[config.mk]
export PLATFORM = asap7
export DESIGN_NAME = ddr3_buf_regs_flat
export DESIGN_NICKNAME = d
export VERILOG_FILES = /design/src/rtl/ddr3_buf_regs_pkg.sv /design/src/rtl/ddr3_buf_regs_if.sv /design/src/rtl/ddr3_buf_regs_slot.sv /design/src/rtl/ddr3_buf_regs.sv /design/src/flat_wrapper.sv
export SDC_FILE = /design/constraint.sdc
export NUM_CORES = 1
export LEC_CHECK = 0
export ABC_AREA = 1
export BUFFER_PORTS_ARGS = -buffer_cell BUFx2_ASAP7_75t_R
export CAP_MARGIN = 10
export CORE_AREA = 1 1 19.7 19.9
export CORNER = WC
export CTS_BUF_LIST = BUFx2_ASAP7_75t_R BUFx4_ASAP7_75t_R BUFx8_ASAP7_75t_R
export CTS_CLUSTER_SIZE = 40
export DETAILED_ROUTE_END_ITERATION = 10
export DIE_AREA = 0 0 20.7 20.9
export GPL_TIMING_DRIVEN = 1
export PLACE_DENSITY = 0.59
export SYNTH_ARGS = -nofsm -noshare
export SYNTH_HDL_FRONTEND = slang
export SYNTH_HIERARCHICAL = 1
export SYNTH_MINIMUM_KEEP_SIZE = 0
export SYNTH_SLANG_ARGS = --single-unit
[constraint.sdc]
# times in ps, capacitances in fF
create_clock -name clk -period 613 [get_ports clk]
set_clock_uncertainty 15 [all_clocks]
set_input_delay 122.6 -clock clk [delete_from_list [all_inputs] [get_ports clk]]
set_output_delay 122.6 -clock clk [all_outputs]
set_load 1 [all_outputs]
[src/rtl/ddr3_buf_regs_pkg.sv]
// ddr3_regs_pkg: register map and ERR bit layout shared by the DDR3 buffer CSR block
package ddr3_regs_pkg;
    localparam logic [7:0] OFFSET_BASE     = 8'h00;
    localparam logic [7:0] CTRL_BASE       = 8'h10;
    localparam logic [7:0] FULL_ADDR       = 8'h20;
    localparam logic [7:0] ERR_ADDR        = 8'h21;
    localparam logic [7:0] RDPTR_ADDR      = 8'h22;
    localparam logic [7:0] TEST_ADDR_ADDR  = 8'h23;
    localparam logic [7:0] TEST_WDATA_ADDR = 8'h24;
    localparam logic [7:0] TEST_CMD_ADDR   = 8'h25;
    localparam int         UDF_BIT         = 16;
endpackage

[src/rtl/ddr3_buf_regs_if.sv]
// ddr3_buf_regs_if: CSR bus, reader handshake and test-write handshake of the buffer CSR block
interface ddr3_buf_regs_if #(
    parameter int NUM_BUF = 2,
    parameter int ADDR_W  = 26,
    parameter int DATA_W  = 32
);
    logic                      csr_read;
    logic                      csr_write;
    logic [7:0]                csr_addr;
    logic [DATA_W-1:0]         csr_wr_data;
    logic [DATA_W-1:0]         csr_rd_data;
    logic                      csr_rd_valid;
    logic [NUM_BUF*ADDR_W-1:0] buf_offset;
    logic [NUM_BUF-1:0]        buf_full;
    logic [3:0]                rd_buf_idx;
    logic                      rd_buf_ready;
    logic                      rd_buf_done;
    logic [ADDR_W-1:0]         test_addr;
    logic [DATA_W-1:0]         test_wr_data;
    logic                      test_wr_req;
    logic                      test_wr_ack;
    logic                      err_any;
    modport master (
        output csr_read, csr_write, csr_addr, csr_wr_data, rd_buf_done, test_wr_ack,
        input  csr_rd_data, csr_rd_valid, buf_offset, buf_full, rd_buf_idx, rd_buf_ready,
               test_addr, test_wr_data, test_wr_req, err_any
    );
    modport slave (
        input  csr_read, csr_write, csr_addr, csr_wr_data, rd_buf_done, test_wr_ack,
        output csr_rd_data, csr_rd_valid, buf_offset, buf_full, rd_buf_idx, rd_buf_ready,
               test_addr, test_wr_data, test_wr_req, err_any
    );
endinterface

[src/rtl/ddr3_buf_regs_slot.sv]
// ddr3_buf_slot: one buffer descriptor - offset, full flag and sticky overflow bit
module ddr3_buf_slot #(
    parameter int ADDR_W = 26
) (
    input  logic              clk,
    input  logic              reset,
    input  logic              wr_en,
    input  logic [ADDR_W-1:0] wr_offset,
    input  logic              set,
    input  logic              clr,
    input  logic              err_clr,
    output logic [ADDR_W-1:0] offset,
    output logic              full,
    output logic              ovf
);
    // clear is applied before set, so a release and refill in one cycle is not an overflow
    always_ff @(posedge clk or posedge reset) begin
        if (reset) begin
            offset <= '0;
            full   <= 1'b0;
            ovf    <= 1'b0;
        end else begin
            if (wr_en) offset <= wr_offset;
            full <= set | (full & ~clr);
            ovf  <= (set & full & ~clr) | (ovf & ~err_clr);
        end
    end
endmodule

[src/rtl/ddr3_buf_regs.sv]
// ddr3_buf_regs: CSR block for DDR3 frame-buffer descriptors, round-robin reader pointer and test write
module ddr3_buf_regs
    import ddr3_regs_pkg::*;
#(
    parameter int NUM_BUF = 2,
    parameter int ADDR_W  = 26,
    parameter int DATA_W  = 32
) (
    input logic              clk,
    input logic              reset,
    ddr3_buf_regs_if.slave   bus
);
    logic [NUM_BUF-1:0][ADDR_W-1:0] offset;
    logic [NUM_BUF-1:0]             full;
    logic [NUM_BUF-1:0]             ovf;
    logic [15:0]                    full_pad;
    logic                           rel;
    logic                           udf;
    logic                           err_wr;
    logic [DATA_W-1:0]              err_val;
    logic [DATA_W-1:0]              rd_mux;

    assign err_wr           = bus.csr_write && bus.csr_addr == ERR_ADDR;
    assign full_pad         = 16'(full);
    assign bus.rd_buf_ready = full_pad[bus.rd_buf_idx];
    assign rel              = bus.rd_buf_done && bus.rd_buf_ready;
    assign bus.buf_offset   = offset;
    assign bus.buf_full     = full;
    assign bus.err_any      = |ovf || udf;

    genvar i;
    generate
        for (i = 0; i < NUM_BUF; i++) begin : g_slot
            ddr3_buf_slot #(.ADDR_W(ADDR_W)) u_slot (
                .clk      (clk),
                .reset    (reset),
                .wr_en    (bus.csr_write && bus.csr_addr == OFFSET_BASE + 8'(i)),
                .wr_offset(bus.csr_wr_data[ADDR_W-1:0]),
                .set      (bus.csr_write && bus.csr_addr == CTRL_BASE + 8'(i) && bus.csr_wr_data[0]),
                .clr      (rel && bus.rd_buf_idx == 4'(i)),
                .err_clr  (err_wr && bus.csr_wr_data[i]),
                .offset   (offset[i]),
                .full     (full[i]),
                .ovf      (ovf[i])
            );
        end
    endgenerate

    always_comb begin
        err_val          = '0;
        err_val[NUM_BUF-1:0] = ovf;
        err_val[UDF_BIT] = udf;
        rd_mux           = '0;
        for (int k = 0; k < NUM_BUF; k++) begin
            if (bus.csr_addr == OFFSET_BASE + 8'(k)) rd_mux = DATA_W'(offset[k]);
            if (bus.csr_addr == CTRL_BASE + 8'(k)) rd_mux = DATA_W'({ovf[k], full[k]});
        end
        case (bus.csr_addr)
            FULL_ADDR:       rd_mux = DATA_W'(full);
            ERR_ADDR:        rd_mux = err_val;
            RDPTR_ADDR:      rd_mux = DATA_W'(bus.rd_buf_idx);
            TEST_ADDR_ADDR:  rd_mux = DATA_W'(bus.test_addr);
            TEST_WDATA_ADDR: rd_mux = bus.test_wr_data;
            TEST_CMD_ADDR:   rd_mux = DATA_W'(bus.test_wr_req);
            default:         ;
        endcase
    end

    // a new underflow in the same cycle as its write-1-to-clear keeps the bit set
    always_ff @(posedge clk or posedge reset) begin
        if (reset) begin
            bus.csr_rd_data  <= '0;
            bus.csr_rd_valid <= 1'b0;
            bus.rd_buf_idx   <= '0;
            udf              <= 1'b0;
            bus.test_addr    <= '0;
            bus.test_wr_data <= '0;
            bus.test_wr_req  <= 1'b0;
        end else begin
            bus.csr_rd_valid <= bus.csr_read;
            if (bus.csr_read) bus.csr_rd_data <= rd_mux;
            if (rel) bus.rd_buf_idx <= bus.rd_buf_idx == 4'(NUM_BUF - 1) ? 4'd0 : bus.rd_buf_idx + 4'd1;
            udf <= (bus.rd_buf_done && !bus.rd_buf_ready) || (udf && !(err_wr && bus.csr_wr_data[UDF_BIT]));
            if (bus.csr_write && bus.csr_addr == TEST_ADDR_ADDR) bus.test_addr <= bus.csr_wr_data[ADDR_W-1:0];
            if (bus.csr_write && bus.csr_addr == TEST_WDATA_ADDR) bus.test_wr_data <= bus.csr_wr_data;
            bus.test_wr_req <= bus.test_wr_req ? !bus.test_wr_ack
                                               : bus.csr_write && bus.csr_addr == TEST_CMD_ADDR && bus.csr_wr_data[0];
        end
    end
endmodule
[src/flat_wrapper.sv]
// flat-port wrapper written by rule: the top's interface ports become plain ports
module ddr3_buf_regs_flat import ddr3_regs_pkg::*;
#(
    parameter int NUM_BUF = 2,
    parameter int ADDR_W  = 26,
    parameter int DATA_W  = 32
)
  (clk, reset, bus_csr_read, bus_csr_write, bus_csr_addr, bus_csr_wr_data, bus_rd_buf_done, bus_test_wr_ack, bus_csr_rd_data, bus_csr_rd_valid, bus_buf_offset, bus_buf_full, bus_rd_buf_idx, bus_rd_buf_ready, bus_test_addr, bus_test_wr_data, bus_test_wr_req, bus_err_any);
  ddr3_buf_regs_if #(.NUM_BUF(NUM_BUF), .ADDR_W(ADDR_W), .DATA_W(DATA_W)) bus_i ();
  input logic clk;
  input logic reset;
  input wire logic [$bits(bus_i.csr_read)-1:0] bus_csr_read;
  input wire logic [$bits(bus_i.csr_write)-1:0] bus_csr_write;
  input wire logic [$bits(bus_i.csr_addr)-1:0] bus_csr_addr;
  input wire logic [$bits(bus_i.csr_wr_data)-1:0] bus_csr_wr_data;
  input wire logic [$bits(bus_i.rd_buf_done)-1:0] bus_rd_buf_done;
  input wire logic [$bits(bus_i.test_wr_ack)-1:0] bus_test_wr_ack;
  output wire logic [$bits(bus_i.csr_rd_data)-1:0] bus_csr_rd_data;
  output wire logic [$bits(bus_i.csr_rd_valid)-1:0] bus_csr_rd_valid;
  output wire logic [$bits(bus_i.buf_offset)-1:0] bus_buf_offset;
  output wire logic [$bits(bus_i.buf_full)-1:0] bus_buf_full;
  output wire logic [$bits(bus_i.rd_buf_idx)-1:0] bus_rd_buf_idx;
  output wire logic [$bits(bus_i.rd_buf_ready)-1:0] bus_rd_buf_ready;
  output wire logic [$bits(bus_i.test_addr)-1:0] bus_test_addr;
  output wire logic [$bits(bus_i.test_wr_data)-1:0] bus_test_wr_data;
  output wire logic [$bits(bus_i.test_wr_req)-1:0] bus_test_wr_req;
  output wire logic [$bits(bus_i.err_any)-1:0] bus_err_any;
  assign bus_i.csr_read = bus_csr_read;
  assign bus_i.csr_write = bus_csr_write;
  assign bus_i.csr_addr = bus_csr_addr;
  assign bus_i.csr_wr_data = bus_csr_wr_data;
  assign bus_i.rd_buf_done = bus_rd_buf_done;
  assign bus_i.test_wr_ack = bus_test_wr_ack;
  assign bus_csr_rd_data = bus_i.csr_rd_data;
  assign bus_csr_rd_valid = bus_i.csr_rd_valid;
  assign bus_buf_offset = bus_i.buf_offset;
  assign bus_buf_full = bus_i.buf_full;
  assign bus_rd_buf_idx = bus_i.rd_buf_idx;
  assign bus_rd_buf_ready = bus_i.rd_buf_ready;
  assign bus_test_addr = bus_i.test_addr;
  assign bus_test_wr_data = bus_i.test_wr_data;
  assign bus_test_wr_req = bus_i.test_wr_req;
  assign bus_err_any = bus_i.err_any;
  ddr3_buf_regs #(.NUM_BUF(NUM_BUF), .ADDR_W(ADDR_W), .DATA_W(DATA_W)) u_core (.clk(clk), .reset(reset), .bus(bus_i));
endmodule
Word-level counts from Yosys, hierarchy flattened

Index checks and enable logic that the tools add are counted.

Add/sub/neg operators: 1
Order comparisons: 1
Equal/unequal tests: 10
Multiplexer cells: 9
Bitwise logic cells: 16
Reduce and logical (&&, ||, !) cells: 27

Operators by type and width:

| kind                  | count |
|---|---|
| $pmux W32 S6          | 1 |
| $mux W26              | 4 |
| $eq A8 B6 Y1 const B  | 6 |
| $logic_and A1 B1 Y1   | 19 |
| $eq A8 B5 Y1 const B  | 2 |
| $and A1 B1 Y1         | 8 |
| $eq A8 B1 Y1 const B  | 1 |
| $logic_not A8 Y1      | 1 |
| $lt A4 B5 Y1 const B  | 1 |
| $add A4 B1 Y4 const B | 1 |
| $bmux W1 S4           | 1 |
| $eq A4 B1 Y1 const B  | 1 |
| $logic_not A4 Y1      | 1 |
| $mux W4               | 1 |
| $not A1 Y1            | 4 |
| $or A1 B1 Y1          | 4 |
| $logic_not A1 Y1      | 3 |
| $logic_or A1 B1 Y1    | 2 |
| $mux W1               | 2 |
| $reduce_or A2 Y1      | 1 |

Flip-flop bits (word level): 153
Bits of input ports: 46
Output and inout port bits: 152
Logic and storage cells: 77

Logic depth before layout (Yosys ltp)

Gate-level depths: netlist of run 1.

Depth after elaboration: 7
Gate-level depth with buffers: 10
Gate-level depth less buffers: 9

Cells and area by module

The synthesis of run 1 kept the hierarchy.

By module, submodules not included:

| module        | times used | cells each | area an instance (um^2) | sequential area each (um^2) |
|---|---|---|---|---|
| ddr3_buf_regs | 1          | 620        | 79.767                  | 36.771 |
| ddr3_buf_slot | 2          | 122        | 20.441                  | 10.614 |

Least setup slack after synthesis of run 1

Ideal clock, no wire load.

Path type: in2reg
From: in bus_csr_addr[2]
To: reg u_core.g_slot[1].u_slot.offset[0]
Setup time: 37.8 ps
Arrival: 443.7 ps
Required time: 560.2 ps
Setup slack: 116.5 ps
Stages on the path: 9
Buffers on the path: 3
Cells stage by stage: NOR2x1 -> NAND2x2 -> NOR2x1 -> BUFx2 -> AND2x2 -> BUFx12f -> BUFx12f -> NAND2x2 -> OAI21x1

Word-level cells in the longest chain between the ends: 2

RTL lines:

| what                 | line                     | RTL |
|---|---|---|
| from (decl)          | flat_wrapper.sv:14       | `input wire logic [$bits(bus_i.csr_addr)-1:0] bus_csr_addr;` |
| $eq A8 B1 Y1         | ddr3_buf_regs.sv:37      | `.wr_en (bus.csr_write && bus.csr_addr == OFFSET_BASE + 8'(i)),` |
| $logic_and A1 B1 Y1  | ddr3_buf_regs.sv:37      |  |
| to (signal assigned) | ddr3_buf_regs_slot.sv:23 | `if (wr_en) offset <= wr_offset;` |
| to (decl)            | ddr3_buf_regs_slot.sv:12 | `output logic [ADDR_W-1:0] offset,` |

No other way between the ends.
A chain may end at the register's enable or synchronous reset.

Worst setup path after layout of run 1

From: reg u_core.g_slot[1].u_slot.full
To: out bus_rd_buf_ready

Word-level cells in the longest chain between the ends: 2

RTL lines:

| what                          | line                     | RTL |
|---|---|---|
| from (decl)                   | ddr3_buf_regs_slot.sv:13 | `output logic full,` |
| from (signal assigned)        | ddr3_buf_regs_slot.sv:24 | `full <= set \| (full & ~clr);` |
| $bmux W1 S4                   | ddr3_buf_regs.sv:25      | `assign bus.rd_buf_ready = full_pad[bus.rd_buf_idx];` |
| $mux W1 (not written as such) | ddr3_buf_regs.sv:25      |  |
| to (decl)                     | flat_wrapper.sv:23       | `output wire logic [$bits(bus_i.rd_buf_ready)-1:0] bus_rd_buf_ready;` |

No other way between the ends. The select of a mux whose other input is x is not followed.

==> summary.md, run 1 <==
- outcome: complete, no violations
- Post-Route Setup TNS: 0 ps
- Worst R2R Setup Slack: 204 ps
- drc violations: 0
- wire length of the first global-routing pass: 4392 µm
- num rows: 69
- TritonCTS clock tree: built
- number of hold buffers added after CTS: 0
- final critical-path required period: 544.3 ps
- count of clock tree sinks: 153
- reported max-cap violation count: 0
- Synth Register Bits: 153
- Slowest cell on crit path: DFFASRHQNx1_ASAP7_75t_R
- type of element launching the critical path: flop
- most common cell after layout, fill and taps aside: BUFx2_ASAP7_75t_R
- CP Data Arrival Time: 407 ps
- warning count from the yosys run: 35
- count of final setup violators: 0
- residual overflow from global routing: 0
- number of cells on the worst reg-to-reg path: 8
- start point of the critical path: u_core/g_slot[1].u_slot/full$_DFF_PP0_
- number of buffers added by the clock tree synthesis step: 17
- Crit path top cell by count: INVx1_ASAP7_75t_R
- Vias per Instance: 6.252
- layout cell share with drive strength beyond 1: 0.2727
- endpoint kind of the worst setup timing path: output pin
- sequential-to-total area share from yosys stat: 0.4807
- cell-by-cell listing of the critical path: INVx1 -> INVx1 -> OAI21x1 -> AND4x1 -> BUFx2
- CTS H-tree lvls: 4
- critical path peak fanout: 4
- via count of the first global-routing pass: 7878
- slew of the pin with the lowest slew margin: 233.0 ps
- data required time of the critical path: 475 ps
- critical path depth in cells: 5
- quantity of gates resized following cts: 0
- total power density per cell area: 3123 nW/µm²
- number of nets in the finished design: 1258
- Tightest Hold Check Type: in -> reg
- largest stage delay on the critical path: 87 ps
- final antenna-violating net count: 0
- cell area after layout: 147.4 µm²
- worst r2r src: u_core/bus.rd_buf_idx[0]$_DFFE_PP0P_
- routed via count: 8521
- placeable core region: 347.1 µm²
- All-Layer GR Usage: 0.08331
- post-synth design cell area: 120.7 µm²
- count of routing violations after the opening detailed-route iteration: 220
- root buffer selected by CTS: BUFx4_ASAP7_75t_R
- number of setup buffers added after CTS: 0
- clock transition at the registers of the reported paths: 30 ps
- Synth Area per Inst: 0.1396 µm²
- number of pins with negative max-slew slack in the final report: 0
- count of boundary I/O pins: 198
- Yosys cell types: 29
- routed length per placed instance: 2.145 µm
- n_diodes: 0
- Reg-to-Reg End: u_core/g_slot[1].u_slot/ovf$_DFF_PP0_
- IO buf count: 197
- Worst IR Drop VDD: 0.001292 V
- layout overhead on the synthesized area: 22.14%
- top achievable clock speed: 1.837 GHz
- detailed placement HPWL: 2157 µm
- gp weighted congestion: 0.5439
- Synth Instances: 864
- worst path setup slack after routing: 68.72 ps
- cell type group with the largest total delay on the critical path: buffers and inverters
- dpl cell area: 143.0 µm²
- DP Worst Slack: 83.66 ps
- final hold vios: 0
- Routed WL: 2924 µm
- largest net degree at the start of global routing: 40
- Buffers & Inverters on Critical Path: 3
- y dimension of the die: 20.90 µm
- highest-count cells in the layout ignoring fill and taps: BUFx2_ASAP7_75t_R (205), INVx1_ASAP7_75t_R (201), DFFASRHQNx1_ASAP7_75t_R (153), TIEHIx1_ASAP7_75t_R (153), NOR2x1_ASAP7_75t_R (91)
- utilization of the core after routing: 0.4246
- source-to-sink clock delay at the later pin of the worst-skew pair: 120 ps
- leakage power: 1543 nW
- router iterations before antenna repair: 4
- Worst Hold Path Cells: 3
- tightest slew margin relative to the limit: 0.2720
- worst setup path category: reg -> out
- Critical Path End: bus_rd_buf_ready
- initial cell density of the core: 0.3476
- total die area: 432.6 µm²
- Die W: 20.70 µm
- Max Root-Sink Buffers: 2
- crit share post-route: 0.8879
- setup repair after global routing missed its margin: no
==> power by group <==
| group | internal (mW) | leakage (nW) | total, mW | switching (mW) |
|---|---|---|---|---|
| Sequential | 0.188 | 359 | 0.198 | 0.00918 |
| Clock | 0.0927 | 79.3 | 0.183 | 0.0899 |
| Combinational | 0.0301 | 1100 | 0.0797 | 0.0485 |
==> cells in the mapped netlist, drive strengths merged <==
cell type | count | area share
AND5 | 1 | 0.00097
NOR3 | 5 | 0.0066
DFFASRHQN | 153 | 0.48
OAI22 | 1 | 0.0012
AOI211 | 2 | 0.0029
OR2 | 2 | 0.0015
AO22 | 12 | 0.013
AOI22 | 15 | 0.018
AND2 | 11 | 0.0080
OAI21 | 57 | 0.055
BUF | 43 | 0.045
NOR2 | 93 | 0.068
TIEHI | 3 | 0.0011
OA21 | 8 | 0.0068
AO21 | 66 | 0.048
AND4 | 1 | 0.00085
AND3 | 33 | 0.024
AOI21 | 28 | 0.027
OR3 | 3 | 0.0022
AO32 | 1 | 0.00097
NAND2 | 120 | 0.11
INV | 205 | 0.074
XOR2 | 1 | 0.0013
==> sequential cells by signal, indices dropped and copies added, names as in the netlist <==
name	cells
u_core/g_slot.u_slot/full	2
u_core/g_slot.u_slot/offset	52
u_core/bus.csr_rd_data	32
u_core/g_slot.u_slot/ovf	2
u_core/bus.test_addr	26
u_core/udf	1
u_core/bus.test_wr_data	32
u_core/bus.rd_buf_idx	4
u_core/bus.test_wr_req	1
u_core/bus.csr_rd_valid	1
==> logic make-up after synthesis <==
logic type,after synthesis,synth area share
flops,153,0.4807
xor+xnor,1,0.001329
other cells,3,0.001088
simple gates,269,0.2245
compound gates,190,0.1731
buf+inv,248,0.1193
==> stage by stage <==
step / cells / hold slack (ps) / power [mW]
2_1_floorplan: 1014 / 64.16 / 0.2495
3_3_place_gp: 1331 / 66.30 / 0.2821
3_5_place_dp: 1331 / 67.50 / 0.2825
4_1_cts: 1363 / 9.931 / 0.4645
5_1_grt: 1363 / 4.899 / 0.4768
6_report: 1363 / 14.65 / 0.4602
==> tightest hold or removal path, stage by stage <==
cell and delay, ps:
BUFx2_ASAP7_75t_R 26, INVx1_ASAP7_75t_R 13, OAI22x1_ASAP7_75t_R 13
==> area by class of cell <==
type	count	area (µm²)
well taps	138	4.024
fillers	1857	199.7
repair buffers	222	17.04
clock buffers	22	3.572
multi-input cells	460	48.13
clock inverters	10	0.8311
inverters	205	9.069
tie cells	153	6.692
flip-flops and latches	153	58.00
==> metal layers <==
metal	routed length, µm	GRT usage
M2	1217	0.1955
M3	1331	0.1584
M4	272	0.03129
M5	103	0.02425
M6	0	0
M7	0	0
==> worst min-delay path by stage <==
| stage | start | to | slack [ps] |
|---|---|---|---|
| final | bus_rd_buf_done | u_core/udf$_DFF_PP0_ | 15 |
| after global routing | bus_rd_buf_done | u_core/udf$_DFF_PP0_ | 5 |
| after CTS | bus_rd_buf_done | u_core/udf$_DFF_PP0_ | 10 |
| after detailed placement | u_core/g_slot[0].u_slot/offset[9]$_DFFE_PP0P_ | u_core/g_slot[0].u_slot/offset[9]$_DFFE_PP0P_ | 68 |
| after global placement | u_core/g_slot[1].u_slot/offset[6]$_DFFE_PP0P_ | u_core/g_slot[1].u_slot/offset[6]$_DFFE_PP0P_ | 66 |
| after floorplan | u_core/g_slot[0].u_slot/offset[0]$_DFFE_PP0P_ | u_core/g_slot[0].u_slot/offset[0]$_DFFE_PP0P_ | 64 |
Note: power is estimated with default switching activity, not from simulation.
==> run 2: changes to the inputs <==
Settings changed: CORE_AREA 1 1 19.7 19.9 to 1.2 1.2 19.9 20.1, CTS_BUF_LIST BUFx2_ASAP7_75t_R BUFx4_ASAP7_75t_R BUFx8_ASAP7_75t_R to BUFx16f_ASAP7_75t_R, DIE_AREA 0 0 20.7 20.9 to 0 0 21.1 21.3.
==> summary.md, run 2 (synthesis results as in run 1) <==
- M2 Track Usage GR: 0.1948
- router iterations before antenna repair: 4
- dpl cell area: 142.7 µm²
- TritonCTS clock tree: built
- number of setup buffers added after CTS: 0
- M3 routing resource usage after global routing: 0.1502
- CTS H-tree lvls: 4
- number of flip-flops in the largest register: 52
- Post-Route Setup TNS: 0 ps
- worst setup path category: reg -> out
- gp weighted congestion: 0.5455
- number of cells on the worst reg-to-reg path: 8
- reported max-cap violation count: 0
- largest registers: u_core/g_slot.u_slot/offset x52, u_core/bus.csr_rd_data x32, u_core/bus.test_wr_data x32
- utilization of the core after routing: 0.4292
- number of hold buffers added after CTS: 0
- largest net degree at the start of global routing: 55
- number of buffers added by the clock tree synthesis step: 17
- Routed WL: 2972 µm
- final critical-path required period: 510.3 ps
- num rows: 69
- M4 track demand over resource: 0.03002
- CP Data Arrival Time: 373 ps
- count of routing violations after the opening detailed-route iteration: 189
- count of boundary I/O pins: 198
- total power density per cell area: 3577 nW/µm²
- critical path peak fanout: 4
- initial cell density of the core: 0.3476
- Worst R2R Setup Slack: 205 ps
- routed via count: 8497
- start point of the critical path: u_core/g_slot[1].u_slot/full$_DFF_PP0_
- highest-count cells in the layout ignoring fill and taps: BUFx2_ASAP7_75t_R (206), INVx1_ASAP7_75t_R (202), DFFASRHQNx1_ASAP7_75t_R (153), TIEHIx1_ASAP7_75t_R (153), NOR2x1_ASAP7_75t_R (91)
- Vias per Instance: 6.257
- via count of the first global-routing pass: 7813
- cell area after layout: 148.9 µm²
- detailed placement HPWL: 2210 µm
- layout overhead on the synthesized area: 23.46%
- worst hold slack: 55.41 ps
- All-Layer GR Usage: 0.08120
- total power draw: 532.9 µW
- Worst IR Drop VDD: 0.002382 V
- source-to-sink clock delay at the later pin of the worst-skew pair: 85 ps
- quantity of gates resized following cts: 0
- crit share post-route: 0.8325
- slew of the pin with the lowest slew margin: 265.4 ps
- final antenna-violating net count: 0
- sequential cell area in the final layout: 58.00 µm²
- n_diodes: 0
- routed length per placed instance: 2.189 µm
- count of clock tree sinks: 153
- outcome: complete, no violations
- top achievable clock speed: 1.960 GHz
- layout cell share with drive strength beyond 1: 0.2689
- leakage power: 1590 nW
- tightest slew margin relative to the limit: 0.1707
- root buffer selected by CTS: BUFx16f_ASAP7_75t_R
- Tightest Hold Check Type: in -> reg
- Min-Delay Startpoint: bus_rd_buf_done
- y dimension of the die: 21.30 µm
- Critical Path End: bus_rd_buf_ready
- FILL cells: 1834
- total die area: 449.4 µm²
- Die W: 21.10 µm
- most common cell after layout, fill and taps aside: BUFx2_ASAP7_75t_R
- worst r2r src: u_core/bus.rd_buf_idx[0]$_DFFE_PP0P_
- worst path setup slack after routing: 102.7 ps
- DP Worst Slack: 77.82 ps
- data required time of the critical path: 475 ps
- IO buf count: 197
- number of pins with negative max-slew slack in the final report: 0
- number of placed instances with taps included: 1329
- count of final setup violators: 0
- Max Root-Sink Buffers: 2
- Top reg by flops: u_core/g_slot.u_slot/offset
- placeable core region: 347.1 µm²
- setup repair after global routing missed its margin: no
- type of element launching the critical path: flop
- drc violations: 0
- residual overflow from global routing: 0
- endpoint kind of the worst setup timing path: output pin
- wire length of the first global-routing pass: 4515 µm
- clock transition at the registers of the reported paths: 18 ps
- final cell count without fillers: 1358
- number of nets in the finished design: 1256
- final hold vios: 0
- Reg-to-Reg End: u_core/g_slot[1].u_slot/ovf$_DFF_PP0_
- peak-usage layer in the global routing report: M2
- area taken by multi-input logic gates: 48.13 µm²
==> run 2: worst min path at each step <==
stage	end	slack [ps]	cells after the start
6_report	u_core/udf$_DFF_PP0_	55	3
5_1_grt	u_core/udf$_DFF_PP0_	54	3
4_1_cts	u_core/udf$_DFF_PP0_	52	3
3_5_place_dp	u_core/g_slot[1].u_slot/offset[19]$_DFFE_PP0P_	67	1
3_3_place_gp	u_core/g_slot[0].u_slot/offset[5]$_DFFE_PP0P_	66	1
2_1_floorplan	u_core/g_slot[0].u_slot/offset[0]$_DFFE_PP0P_	64	1
==> run 2: area by class of cell <==
type / instances / share of cell area
repair buffers: 220 / 0.1126
well taps: 138 / 0.02702
tie cells: 153 / 0.04493
flip-flops and latches: 153 / 0.3894
inverters: 205 / 0.06089
clock inverters: 12 / 0.005482
clock buffers: 17 / 0.03661
multi-input cells: 460 / 0.3231
==> run 2: critical path: stages, from the launching register on <==
cell and delay [ps]:
DFFASRHQNx1_ASAP7_75t_R 84, INVx1_ASAP7_75t_R 39, INVx1_ASAP7_75t_R 30, OAI21x1_ASAP7_75t_R 21, AND4x1_ASAP7_75t_R 70, BUFx2_ASAP7_75t_R 42
==> run 2: layer usage <==
| metal | routed length, µm | vias to the layer above |
|---|---|---|
| M3 | 1335 | 476 |
| M7 | 0 | - |
| M2 | 1277 | 4762 |
| M5 | 111 | 0 |
| M6 | 0 | 0 |
| M1 | - | 3156 |
| M4 | 247 | 103 |
==> run 2: power by group <==
group / switching [mW] / internal [mW] / total, mW
sequential: 0.00918 / 0.189 / 0.199
combinational: 0.0488 / 0.0303 / 0.0801
clock: 0.100 / 0.153 / 0.254
